### config.mk
export PLATFORM = asap7
export DESIGN_NAME = prm_oblgc_scan
export DESIGN_NICKNAME = d
export VERILOG_FILES = /design/src/rtl/prm_pkg.sv /design/src/rtl/prm_oblgc_scan.sv
export SDC_FILE = /design/constraint.sdc
export NUM_CORES = 1
export LEC_CHECK = 0
export ABC_AREA = 1
export BUFFER_PORTS_ARGS = -buffer_cell BUFx2_ASAP7_75t_R
export CAP_MARGIN = 30
export CORE_MARGIN = 1.5
export CORE_UTILIZATION = 54
export CORNER = TC
export CTS_CLUSTER_SIZE = 28
export DETAILED_ROUTE_END_ITERATION = 10
export PLACE_DENSITY = 0.85
export SETUP_SLACK_MARGIN = 30.0
export SLEW_MARGIN = 20
export SYNTH_ARGS = -nofsm -noshare
export SYNTH_HDL_FRONTEND = slang
export SYNTH_SLANG_ARGS = --single-unit
### constraint.sdc
# times in ps, capacitances in fF
create_clock -name clk -period 290 [get_ports clk]
set_input_delay 58 -clock clk [delete_from_list [all_inputs] [get_ports clk]]
set_output_delay 58 -clock clk [all_outputs]
set_load 2 [all_outputs]
### src/rtl/prm_pkg.sv
// rtl/prm_pkg.sv - shared types and constants for the obstacle scan block
//
// Purpose : scan-controller state encoding, obstacle code width and the
//           default number of edge checkers.
// Ports   : none (package)
package prm_pkg;

  // Obstacle voxel code width: bit 0 = checker input A ... bit 14 = input O.
  localparam int CODE_W       = 15;
  // Default number of edge checkers driven in parallel.
  localparam int NUM_EDGE_DEF = 8;

  typedef enum logic [1:0] {
    ST_IDLE  = 2'd0,
    ST_SCAN  = 2'd1,
    ST_DRAIN = 2'd2,
    ST_DONE  = 2'd3
  } scan_state_e;

endpackage

### src/rtl/prm_oblgc_scan.sv
// rtl/prm_oblgc_scan.sv - obstacle-vs-edge collision scan controller
//
// Purpose : streams obstacle codes to an external bank of NUM_EDGE edge
//           checkers, ORs the returned per-edge hit masks over one frame and
//           hands the accumulated blocked mask back through a handshake.
// Ports   : clk, rst_n                 - clock, async active-low reset
//           start, abort               - frame start (IDLE only), frame drop
//           obs_valid/obs_ready/obs_code/obs_last - obstacle code stream in
//           chk_code                   - registered code to the checker bank
//           chk_mask                   - combinational hit mask from the bank
//           res_valid/res_ready/res_mask - frame result handshake
//           obs_cnt                    - accepted beats (PRM_SCAN_CNT_EN only)
//           busy                       - high outside IDLE
// Macro   : PRM_SCAN_CNT_EN adds the saturating obs_cnt beat counter.
module prm_oblgc_scan #(
  parameter int NUM_EDGE = prm_pkg::NUM_EDGE_DEF,
  parameter int CODE_W   = prm_pkg::CODE_W
) (
  input  logic                clk,
  input  logic                rst_n,
  input  logic                start,
  input  logic                abort,
  input  logic                obs_valid,
  output logic                obs_ready,
  input  logic [CODE_W-1:0]   obs_code,
  input  logic                obs_last,
  output logic [CODE_W-1:0]   chk_code,
  input  logic [NUM_EDGE-1:0] chk_mask,
  output logic                res_valid,
  input  logic                res_ready,
  output logic [NUM_EDGE-1:0] res_mask,
`ifdef PRM_SCAN_CNT_EN
  output logic [15:0]         obs_cnt,
`endif
  output logic                busy
);

  import prm_pkg::*;

  scan_state_e state;
  scan_state_e state_nxt;
  logic        stg_vld;   // chk_code holds a beat whose chk_mask is pending
  logic        accept;

  // Abort wins over a concurrent beat, so the handshake is withheld too.
  assign obs_ready = (state == ST_SCAN) && !abort;
  assign accept    = obs_ready && obs_valid;
  assign res_valid = (state == ST_DONE);
  assign busy      = (state != ST_IDLE);

  always_ff @(posedge clk or negedge rst_n) begin
    if (!rst_n) begin
      state <= ST_IDLE;
    end else begin
      state <= state_nxt;
    end
  end

  always_comb begin
    state_nxt = state;
    case (state)
      ST_IDLE:  if (start) state_nxt = ST_SCAN;
      ST_SCAN:  if (accept && obs_last) state_nxt = ST_DRAIN;
      // One cycle lets the final beat's mask fold into res_mask.
      ST_DRAIN: state_nxt = ST_DONE;
      ST_DONE:  if (res_ready) state_nxt = ST_IDLE;
      default:  state_nxt = ST_IDLE;
    endcase
    if (abort) state_nxt = ST_IDLE;
  end

  always_ff @(posedge clk or negedge rst_n) begin
    if (!rst_n) begin
      chk_code <= '0;
      stg_vld  <= 1'b0;
      res_mask <= '0;
    end else if (abort) begin
      stg_vld <= 1'b0;
    end else if ((state == ST_IDLE) && start) begin
      res_mask <= '0;
      stg_vld  <= 1'b0;
    end else begin
      // chk_mask answers for the code registered on the previous accept.
      if (stg_vld) res_mask <= res_mask | chk_mask;
      stg_vld <= accept;
      if (accept) chk_code <= obs_code;
    end
  end

`ifdef PRM_SCAN_CNT_EN
  always_ff @(posedge clk or negedge rst_n) begin
    if (!rst_n) begin
      obs_cnt <= '0;
    end else if (!abort && (state == ST_IDLE) && start) begin
      obs_cnt <= '0;
    end else if (accept && (obs_cnt != 16'hFFFF)) begin
      obs_cnt <= obs_cnt + 16'd1;
    end
  end
`endif

endmodule

==> results.md, run 1 <==
* Req. time, crit path at 232 ps
* Total Routing Usage GR at under 10%
* Worst setup EP type: primary output
* Hold depth at 3
* DRT M2 WL at 129 µm
* Peak VDD IR at 5.13 mV
* Comb power frac at 50.5%
* Post-Route WL at 380 µm
* Int Power at 0.316 mW
* Fin crit period at 259 ps
* Worst R2R Path Depth at 7
* WL M4 at 48 µm
* Critical path launch point type: register
* Mapped Cells at 141
* # rows at 21
* Routed WL per cell at 1.42 µm
* Status: finished clean
* Detailed Route Iter0 Violations at 38
* Gr ovfl total at 0
* Synth Area per Inst at ~0.14 µm²
* Sequential power share at 41.3%
* Switch Pwr at 0.213 mW
* Final instance area at 26.2 µm²
* Worst slew pin tran at 113 ps
* Register area share after synthesis at 50.4%
* Chip Width at roughly 9 µm
* Top cells by area, synth: DFFASRHQNx1 50%, NOR2x1 12%, AOI21x1 10%, INVx1 8.3%, OA21x2 4.2%
* Largest net degree at the start of global routing at 27
* Setup Skew at 6.12 ps
* Share of cells above drive strength 1 at a little over a third
* CTS root buf: BUFx2
* Setup TNS at 0 ps
* Clock power frac at 8.3%
* Remaining DRCs at 0
* Clock slew seen by the registers of the worst setup and hold paths at 46 ps
* Leakage at 17.4 nW
* Clock Tree Buf Depth at 2
* Syn Std Cell Area at 19.6 µm²
* Pre-CTS setup slack at around 38 ps
* Total design power at approximately 0.53 mW
* Final hold violation count at 0
* Vias in the first global route at ~1,300
* Clock Sinks at 26
* Leading area contributor after synthesis: DFFASRHQNx1
* Critical path class: register to primary output
* Synth warnings at 1
* Worst Path Max Fanout at 6
* Vias at 1,376
* Num CTS Buffers at 3
* DR WL M3 at 166 µm
* Final HPWL DP at between 300 and 400 µm
* Gp weighted congestion at about 0.53
* Final setup margin at 30.8 ps
* Power Density at between 20,000 and 25,000 nW/µm²
* RSZ-0062 raised after global routing: yes
* Vias per cell at 5.15
* Worst skew pair latency at 50 ps
* Synth top area share at about half
* Hold Path Class: primary input to register
* Core area at 34.0 µm²
* Main synth FF type: DFFASRHQNx1
* Slew HR at 64.6%
* Die height at 9.02 µm
* NumNets Final at 256
* Hold_buf cts at 0
* Seq cells post-synth at 26
* CTS tree: done
* Synth cell types at 19
* Starting density of the core at a little under three fifths
* Switching Share at 40.3%
* H-Tree Depth at 1
* N_diodes at 0
* Fmax at ~3900 MHz
* DRT Pass-1 Iters at 3
* Post-DP Area at approximately 25 µm²
* Fin crit share at 89.4%
* CP arrival at 201 ps
* Max-slew violation count at 0
* First-pass GRT wire length at 611 µm
* Async SR Flop Fraction at 100%
* Layout area overhead at 33.8%
* Flop2flop setup slack at about 46 ps
* Number of routed nets with antenna violations at 0
* Max-Cap Viols at 0
* Fill count at 166
* Final setup viols at 0
* Die area at 81.3 µm²
* Ports at 56
* Port bufs at 55
through the flow:
step | utilization [%] | cells | hold WS, ps
floorplan | - | 166 | 36.8
global placement | 75.0 | 260 | 57.7
detailed placement | 75.0 | 260 | 58.1
CTS | 76.4 | 266 | 17.7
global route | 77.0 | 267 | 13.7
finish | 77.0 | 267 | 16.5
worst max-delay path, cell delays in order (launching register included):
cell	delay, ps
DFFASRHQNx1	69
BUFx3	32
NOR2x1	23
BUFx2	27
power by group through the flow:
stage                     logic [mW]  registers (mW)  clock network (mW)
final                          0.267           0.218              0.0438
after global routing           0.283           0.222              0.0479
after CTS                      0.264           0.219              0.0440
after detailed placement       0.255           0.225                   0
after global placement         0.251           0.223                   0
after floorplan                0.182           0.217                   0
registers in the layout, indices dropped and copies added (netlist names):
signal    count
state         2
chk_code     15
stg_vld       1
res_mask      8
layout make-up:
class                      instances  area [µm²]  area share, %
tie                               26        1.14           4.35
clock buffer                       3       0.219          0.836
clock inverter                     1      0.0729          0.279
sequential                        26        9.86           37.7
inverter                          38        1.68           6.41
multi-input combinational         70        7.32           28.0
timing repair buffer              61        4.67           17.8
tap                               42        1.22           4.68
synthesized netlist by cell type, types with 2 or more instances:
cell and number:
INVx1 37, NOR2x1 27, DFFASRHQNx1 26, AOI21x1 17, OA21x2 8, NAND2x1 6
BUFx6f 3, AND3x1 2, BUFx3 2, NAND3x1 2, NOR3x1 2, OAI21x1 2
layout by cell type (no fill, tap or decap), drive strengths merged, types with 2 or more instances in the layout:
master     Yosys  final
BUF            6     64
INV           38     39
NOR2          28     28
DFFASRHQN     26     26
TIEHI          1     26
AOI21         17     17
OA21           8      8
NAND2          7      7
AND3           2      2
NAND3          2      2
OAI21          2      2
NOR3           2      2
layer usage:
layer	GRT usage, %	vias up
M3	10.7	84
M4	3.57	29
M7	0	-
M5	3.27	2
M1	-	552
M6	0	0
M2	12.0	709
timing repair:
action	4_1_cts	5_1_grt
setup buffers	2	1
resized for setup	0	4
setup endpoints to repair	2	3
pin swaps	0	1
kinds of logic after synthesis:
family	count (synthesis)	share of synthesized area (%)
buffers and inverters	44	12.3
and+or+nand+nor	43	21.6
AOI/OAI and AO/OA	27	15.5
other	1	0.224
DFF	26	50.4
path summary, 6_finish.rpt:
check | startpoint | end
max in group asynchronous | rst_n | chk_code[8]
min in group asynchronous | rst_n | chk_code[7]
worst min register to register | chk_code[2] | chk_code[2]
worst max register to register | state[0] | chk_code[3]
worst max-delay path | state[0] | res_valid
worst min-delay path | obs_code[5] | chk_code[5]
(Power assumes the default switching activity.)
==> run 2: changes to the inputs <==
- CORE_MARGIN: 1.5 -> not set
- SLEW_MARGIN: 20 -> not set
==> run 2 against run 1 <==
Fmax barely moved. Sequential cell count did not move. Global-route usage rose by 1.6 points. Cell count rose by 1.5%. Largest power group unchanged. Sequential power barely moved. Via count rose by 0.73%. Critical endpoint is now obs_ready.
==> results.md, run 2 (synthesis gave the netlist of run 1 again) <==
* CTS tree: done
* Fill count at 175
* Max-slew violation count at 0
* Req. time, crit path at 232 ps
* Top sig layer: M5
* First-pass GRT wire length at 632 µm
* Max FFs per register at 15
* Vias at about 1,400
* Peak VDD IR at 5.83 mV
* R2r endpoint: chk_code[10]
* Int Power at roughly 0.33 mW
* Fin crit share at 89.3%
* Leakage at 18.3 nW
* Most flops, register: chk_code
* Hold Path Class: primary input to asynchronous set/reset pin
* CP cell instances: BUFx3, NOR2x2, AND2x4, BUFx3
* Worst R2R Start: state[0]
* Number of routed nets with antenna violations at 0
* Worst skew pair latency at 50 ps
* Flop2flop setup slack at 35 ps
* Largest registers: chk_code (15), res_mask (8), state (2)
* CTS root buf: BUFx2
* Post-Route WL at 365 µm
* Non-filler cells, final at 271
* Worst slew pin tran at about 110 ps
* Die area at around 64 µm²
* DRT M2 WL at between 100 and 150 µm
* NumNets Final at 260
* Setup Skew at roughly 3.4 ps
* Remaining DRCs at 0
* Most frequent cells in the layout: 57 x BUFx2, 37 x INVx1, 26 x NOR2x1, 26 x DFFASRHQNx1, 26 x TIEHIx1
* Clock slew seen by the registers of the worst setup and hold paths at 46 ps
* Chip Width at 8.02 µm
* Gp weighted congestion at 0.519
* Starting density of the core at 58.1%
* Fmax at 3860 MHz
* Vias per cell at 5.11
* Power Density at 20,300 nW/µm²
* Inst Count DP at 261
* Port bufs at between 50 and 60
* Status: finished clean
* Sequential power share at 40.2%
* Die height at around 8.0 µm
* Fin crit period at 259 ps
* Slew HR at 65.0%
* Largest net degree at the start of global routing at 27
* Gr ovfl total at 0
* Worst setup path endpoint: obs_ready
* WL M4 at 40 µm
* Num CTS Buffers at 3
* DR WL M3 at 178 µm
* Final hold violation count at 0
* Clock Tree Buf Depth at 2
* Clock power frac at 8.2%
* Final instance area at between 20 and 30 µm²
* H-Tree Depth at 1
* Ports at 56
* Detailed Route Iter0 Violations at 39
* Total Routing Usage GR at 7.51%
* CP max-delay cell: DFFASRHQNx1
* CP arrival at just over 200 ps
* Clock Sinks at 26
* Final setup viols at 0
* DRT Pass-1 Iters at 2
* Pre-CTS setup slack at a little over 50 ps
* Commonest non-fill, non-tap cell in the layout: BUFx2
* Critical path launch point type: register
* Worst setup EP type: primary output
* Layout area overhead at 36.4%
* N_diodes at 0
* Comb power frac at between 50% and 60%
* Final setup margin at ~31 ps
* Final HPWL DP at between 300 and 400 µm
* Setup TNS at 0 ps
* Post-DP Area at 25.6 µm²
* Switch Pwr at 0.217 mW
* Switching Share at 40.0%
* RSZ-0062 raised after global routing: yes
* Critical path class: register to primary output
* Worst Path Max Fanout at 2
* Most common cell on crit path: BUFx3
* Worst R2R Path Depth at 8
* Critical Path Source: state[0]
* Vias in the first global route at about 1,400
* Core area at roughly 34 µm²
* # rows at 21
* Routed WL per cell at 1.35 µm
* Share of cells above drive strength 1 at 36.7%
* Worst stage delay on the critical path at 73 ps
* Max-Cap Viols at 0
[run 2: changes by cell type in the layout (fill, tap and decap cells not counted), sizes merged]
| cell | change |
|---|---|
| BUF | +4 |
[run 2: routing by layer]
layer  vias to the layer above  global-route usage [%]
M5                           0                    3.23
M4                          29                    3.65
M6                           0                       0
M1                         560                       -
M2                         705                    13.9
M3                          92                    16.1
M7                           -                       0
[run 2: how the worst min path moves through the flow]
| stage | start | cells past startpoint | slack [ps] | to |
|---|---|---|---|---|
| after floorplan | rst_n | 0 | 37 | chk_code[0] |
| after global placement | chk_code[4] | 1 | 58 | chk_code[4] |
| after detailed placement | chk_code[14] | 1 | 59 | chk_code[14] |
| after CTS | rst_n | 1 | 15 | chk_code[0] |
| after global routing | rst_n | 1 | 12 | chk_code[0] |
| final | rst_n | 1 | 12 | chk_code[0] |
[run 2: area by class of cell]
class / instances / area [µm²] / area share, %
inverter: 38 / 1.68 / 6.28
tie: 26 / 1.14 / 4.26
tap: 42 / 1.22 / 4.59
sequential: 26 / 9.86 / 36.9
timing repair buffer: 65 / 5.13 / 19.2
multi-input combinational: 70 / 7.38 / 27.6
clock inverter: 1 / 0.0729 / 0.273
clock buffer: 3 / 0.219 / 0.819
[run 2: timing repair]
action | CTS | global route
pin swaps | 0 | 1
hold buffers | 0 | 0
cloned | 0 | 0
setup endpoints to repair | 3 | 3
setup buffers | 3 | 3
resized for setup | 2 | 2
[run 2: through the flow]
stage,utilization (%),total power [mW],hold slack (ps)
after global placement,76.1,0.472,57.8
after floorplan,-,0.399,36.8
final,79.3,0.542,12.5
after global routing,79.3,0.564,12.2
after CTS,78.0,0.531,15.4
after detailed placement,76.1,0.478,58.6
[run 2: power groups by stage]
stage | sequential, mW | combinational, mW | clock [mW]
2_1_floorplan | 0.217 | 0.182 | 0
4_1_cts | 0.222 | 0.265 | 0.0451
6_report | 0.218 | 0.280 | 0.0446
3_3_place_gp | 0.227 | 0.245 | 0
5_1_grt | 0.221 | 0.295 | 0.0474
3_5_place_dp | 0.229 | 0.249 | 0
[run 2: critical path: cells and delay by family (launching register included)]
family        cells  cell delay, ps
flops             1              73
simple gates      2              32
buf+inv           2              45
==> run 3: changes to the inputs <==
- clock period: 290 -> 325 ps (I/O delays scaled with it)
==> run 3 against run 2 <==
Clock power down 20%. Hold slack better by 12 ps. Non-clock buffer count is 8 lower. Critical path type unchanged. Critical endpoint is now busy.
==> results.md, run 3 (synthesis gave the netlist of run 1 again) <==
* DRT Pass-1 Iters at 2
* Final HPWL DP at 295 µm
* Worst Path Max Fanout at 7
* Grt M3 use at 13.9%
* Fin crit period at 280 ps
* N_diodes at 0
* Cts repair resizes at 0
* Critical path launch point type: register
* Detailed Route Iter0 Violations at 24
* Max-Cap Viols at 0
* RSZ-0062 raised after global routing: no
* NumNets Final at 252
* Routed WL per cell at around 1.3 µm
* Final setup margin at about 45 ps
* Port bufs at 55
* Final hold violation count at 0
* Leakage at between 15 and 20 nW
* # rows at 21
* Worst R2R Start: state[1]
* Chip Width at 8.02 µm
* Starting density of the core at between 50% and 60%
* Vias in the first global route at 1,414
* Commonest non-fill, non-tap cell in the layout: BUFx2
* Status: finished clean
* Vias at 1,366
* Pre-CTS setup slack at 63.6 ps
* CP cell instances: NAND2x1, BUFx2
* Peak VDD IR at 4.46 mV
* CP arrival at between 200 and 250 ps
* Worst setup EP type: primary output
* Worst R2R Path Depth at 5
* Max FFs per register at 15
* Die height at approximately 8 µm
* Critical path class: register to primary output
* Post-Route WL at 348 µm
* Share of cells above drive strength 1 at about a third
* Gr ovfl total at 0
* M2 global-route usage at 14.2%
* Hold Path Class: primary input to asynchronous set/reset pin
* Hold_buf cts at 0
* Total Routing Usage GR at ~7%
* Layout area overhead at 31.2%
* Die area at 64.3 µm²
* Clock Sinks at 26
* Crit-path leading delay family: flip-flops
* Slew HR at 63.2%
* Setup TNS at 0 ps
* Post-DP Area at between 20 and 30 µm²
* Largest registers: chk_code (15), res_mask (8), state (2)
* Worst slew pin tran at 118 ps
* Remaining DRCs at 0
* Vias per cell at 5.21
* CTS tree: done
* Most Crowded Layer GR: M2
* Worst stage delay on the critical path at 97 ps
* Gp weighted congestion at 0.500
* Most flops, register: chk_code
* Fin crit share at 86.3%
* Non-filler cells, final at between 200 and 300
* Fmax at 3570 MHz
* Most frequent cells in the layout: 58 x BUFx2, 37 x INVx1, 27 x NOR2x1
* CTS root buf: BUFx2
* Core area at 33.7 µm²
* Req. time, crit path at 260 ps
* Num CTS Buffers at 3
* Clock Tree Buf Depth at 2
* CP max-delay cell: DFFASRHQNx1
* Max-slew violation count at 0
* Final instance area at 25.7 µm²
* Setup Skew at about 3.2 ps
* H-Tree Depth at 1
* Final setup viols at 0
* Inst Count DP at between 200 and 300
* Buffer and inverter count on the worst path at 1
* Ports at 56
* Number of routed nets with antenna violations at 0
* Power Density at 17,700 nW/µm²
* First-pass GRT wire length at 609 µm
* R2r endpoint: chk_code[3]
* Largest net degree at the start of global routing at 32
* Clock slew seen by the registers of the worst setup and hold paths at 42 ps
* GR Util M4 at around 3.3%
* Flop2flop setup slack at 82 ps
* Worst skew pair latency at approximately 48 ps
-- run 3: cell count changes in the layout (fill, tap and decap cells not counted) --
cell | previous run | this run
BUFx3 | 7 | 0
BUFx6f | 4 | 2
BUFx2 | 57 | 58
INVx3 | 1 | 0
NAND2x1 | 5 | 6
NAND2x2 | 2 | 1
NOR2x1 | 26 | 27
NOR2x2 | 2 | 1
-- run 3: how the worst max path moves through the flow --
stage	from	end	slack, ps	cells past startpoint
2_1_floorplan	state[0]	chk_code[3]	119	7
3_3_place_gp	state[0]	chk_code[13]	72	6
3_5_place_dp	state[0]	chk_code[6]	64	6
4_1_cts	state[0]	obs_ready	32	3
5_1_grt	state[1]	busy	36	2
6_report	state[1]	busy	45	2
-- run 3: timing repair --
action	in CTS	in global routing
setup buffers	0	1
hold endpoints to repair	0	0
setup endpoints to repair	0	3
-- run 3: layer usage --
| layer | share of wire [%] | wire, µm | vias up |
|---|---|---|---|
| M7 | 0 | 0 | - |
| M5 | 8.6 | 30 | 0 |
| M3 | 46 | 160 | 96 |
| M6 | 0 | 0 | 0 |
| M2 | 34 | 119 | 699 |
| M4 | 11 | 37 | 28 |
| M1 | - | - | 543 |
-- run 3: per-stage QoR --
step | utilization, % | hold WS, ps | total power [mW]
2_1_floorplan | - | 43.8 | 0.356
3_3_place_gp | 75.2 | 57.6 | 0.415
3_5_place_dp | 75.2 | 58.1 | 0.421
4_1_cts | 75.8 | 26.6 | 0.454
5_1_grt | 76.2 | 25.3 | 0.474
6_report | 76.2 | 24.0 | 0.455
-- run 3: area by class of cell --
| class | instances | area, µm² |
|---|---|---|
| fill | 186 | 8.00 |
| timing repair buffer | 57 | 4.30 |
| multi-input combinational | 70 | 7.26 |
| tie | 26 | 1.14 |
| sequential | 26 | 9.86 |
| clock buffer | 3 | 0.219 |
| tap | 42 | 1.22 |
| inverter | 38 | 1.68 |
-- run 3: power by group --
group / total (mW) / internal (mW) / switching (mW) / leakage, nW
sequential: 0.199 / 0.161 / 0.0374 / 4.58
clock: 0.0358 / 0.00971 / 0.0261 / 0.205
combinational: 0.221 / 0.101 / 0.119 / 11.9
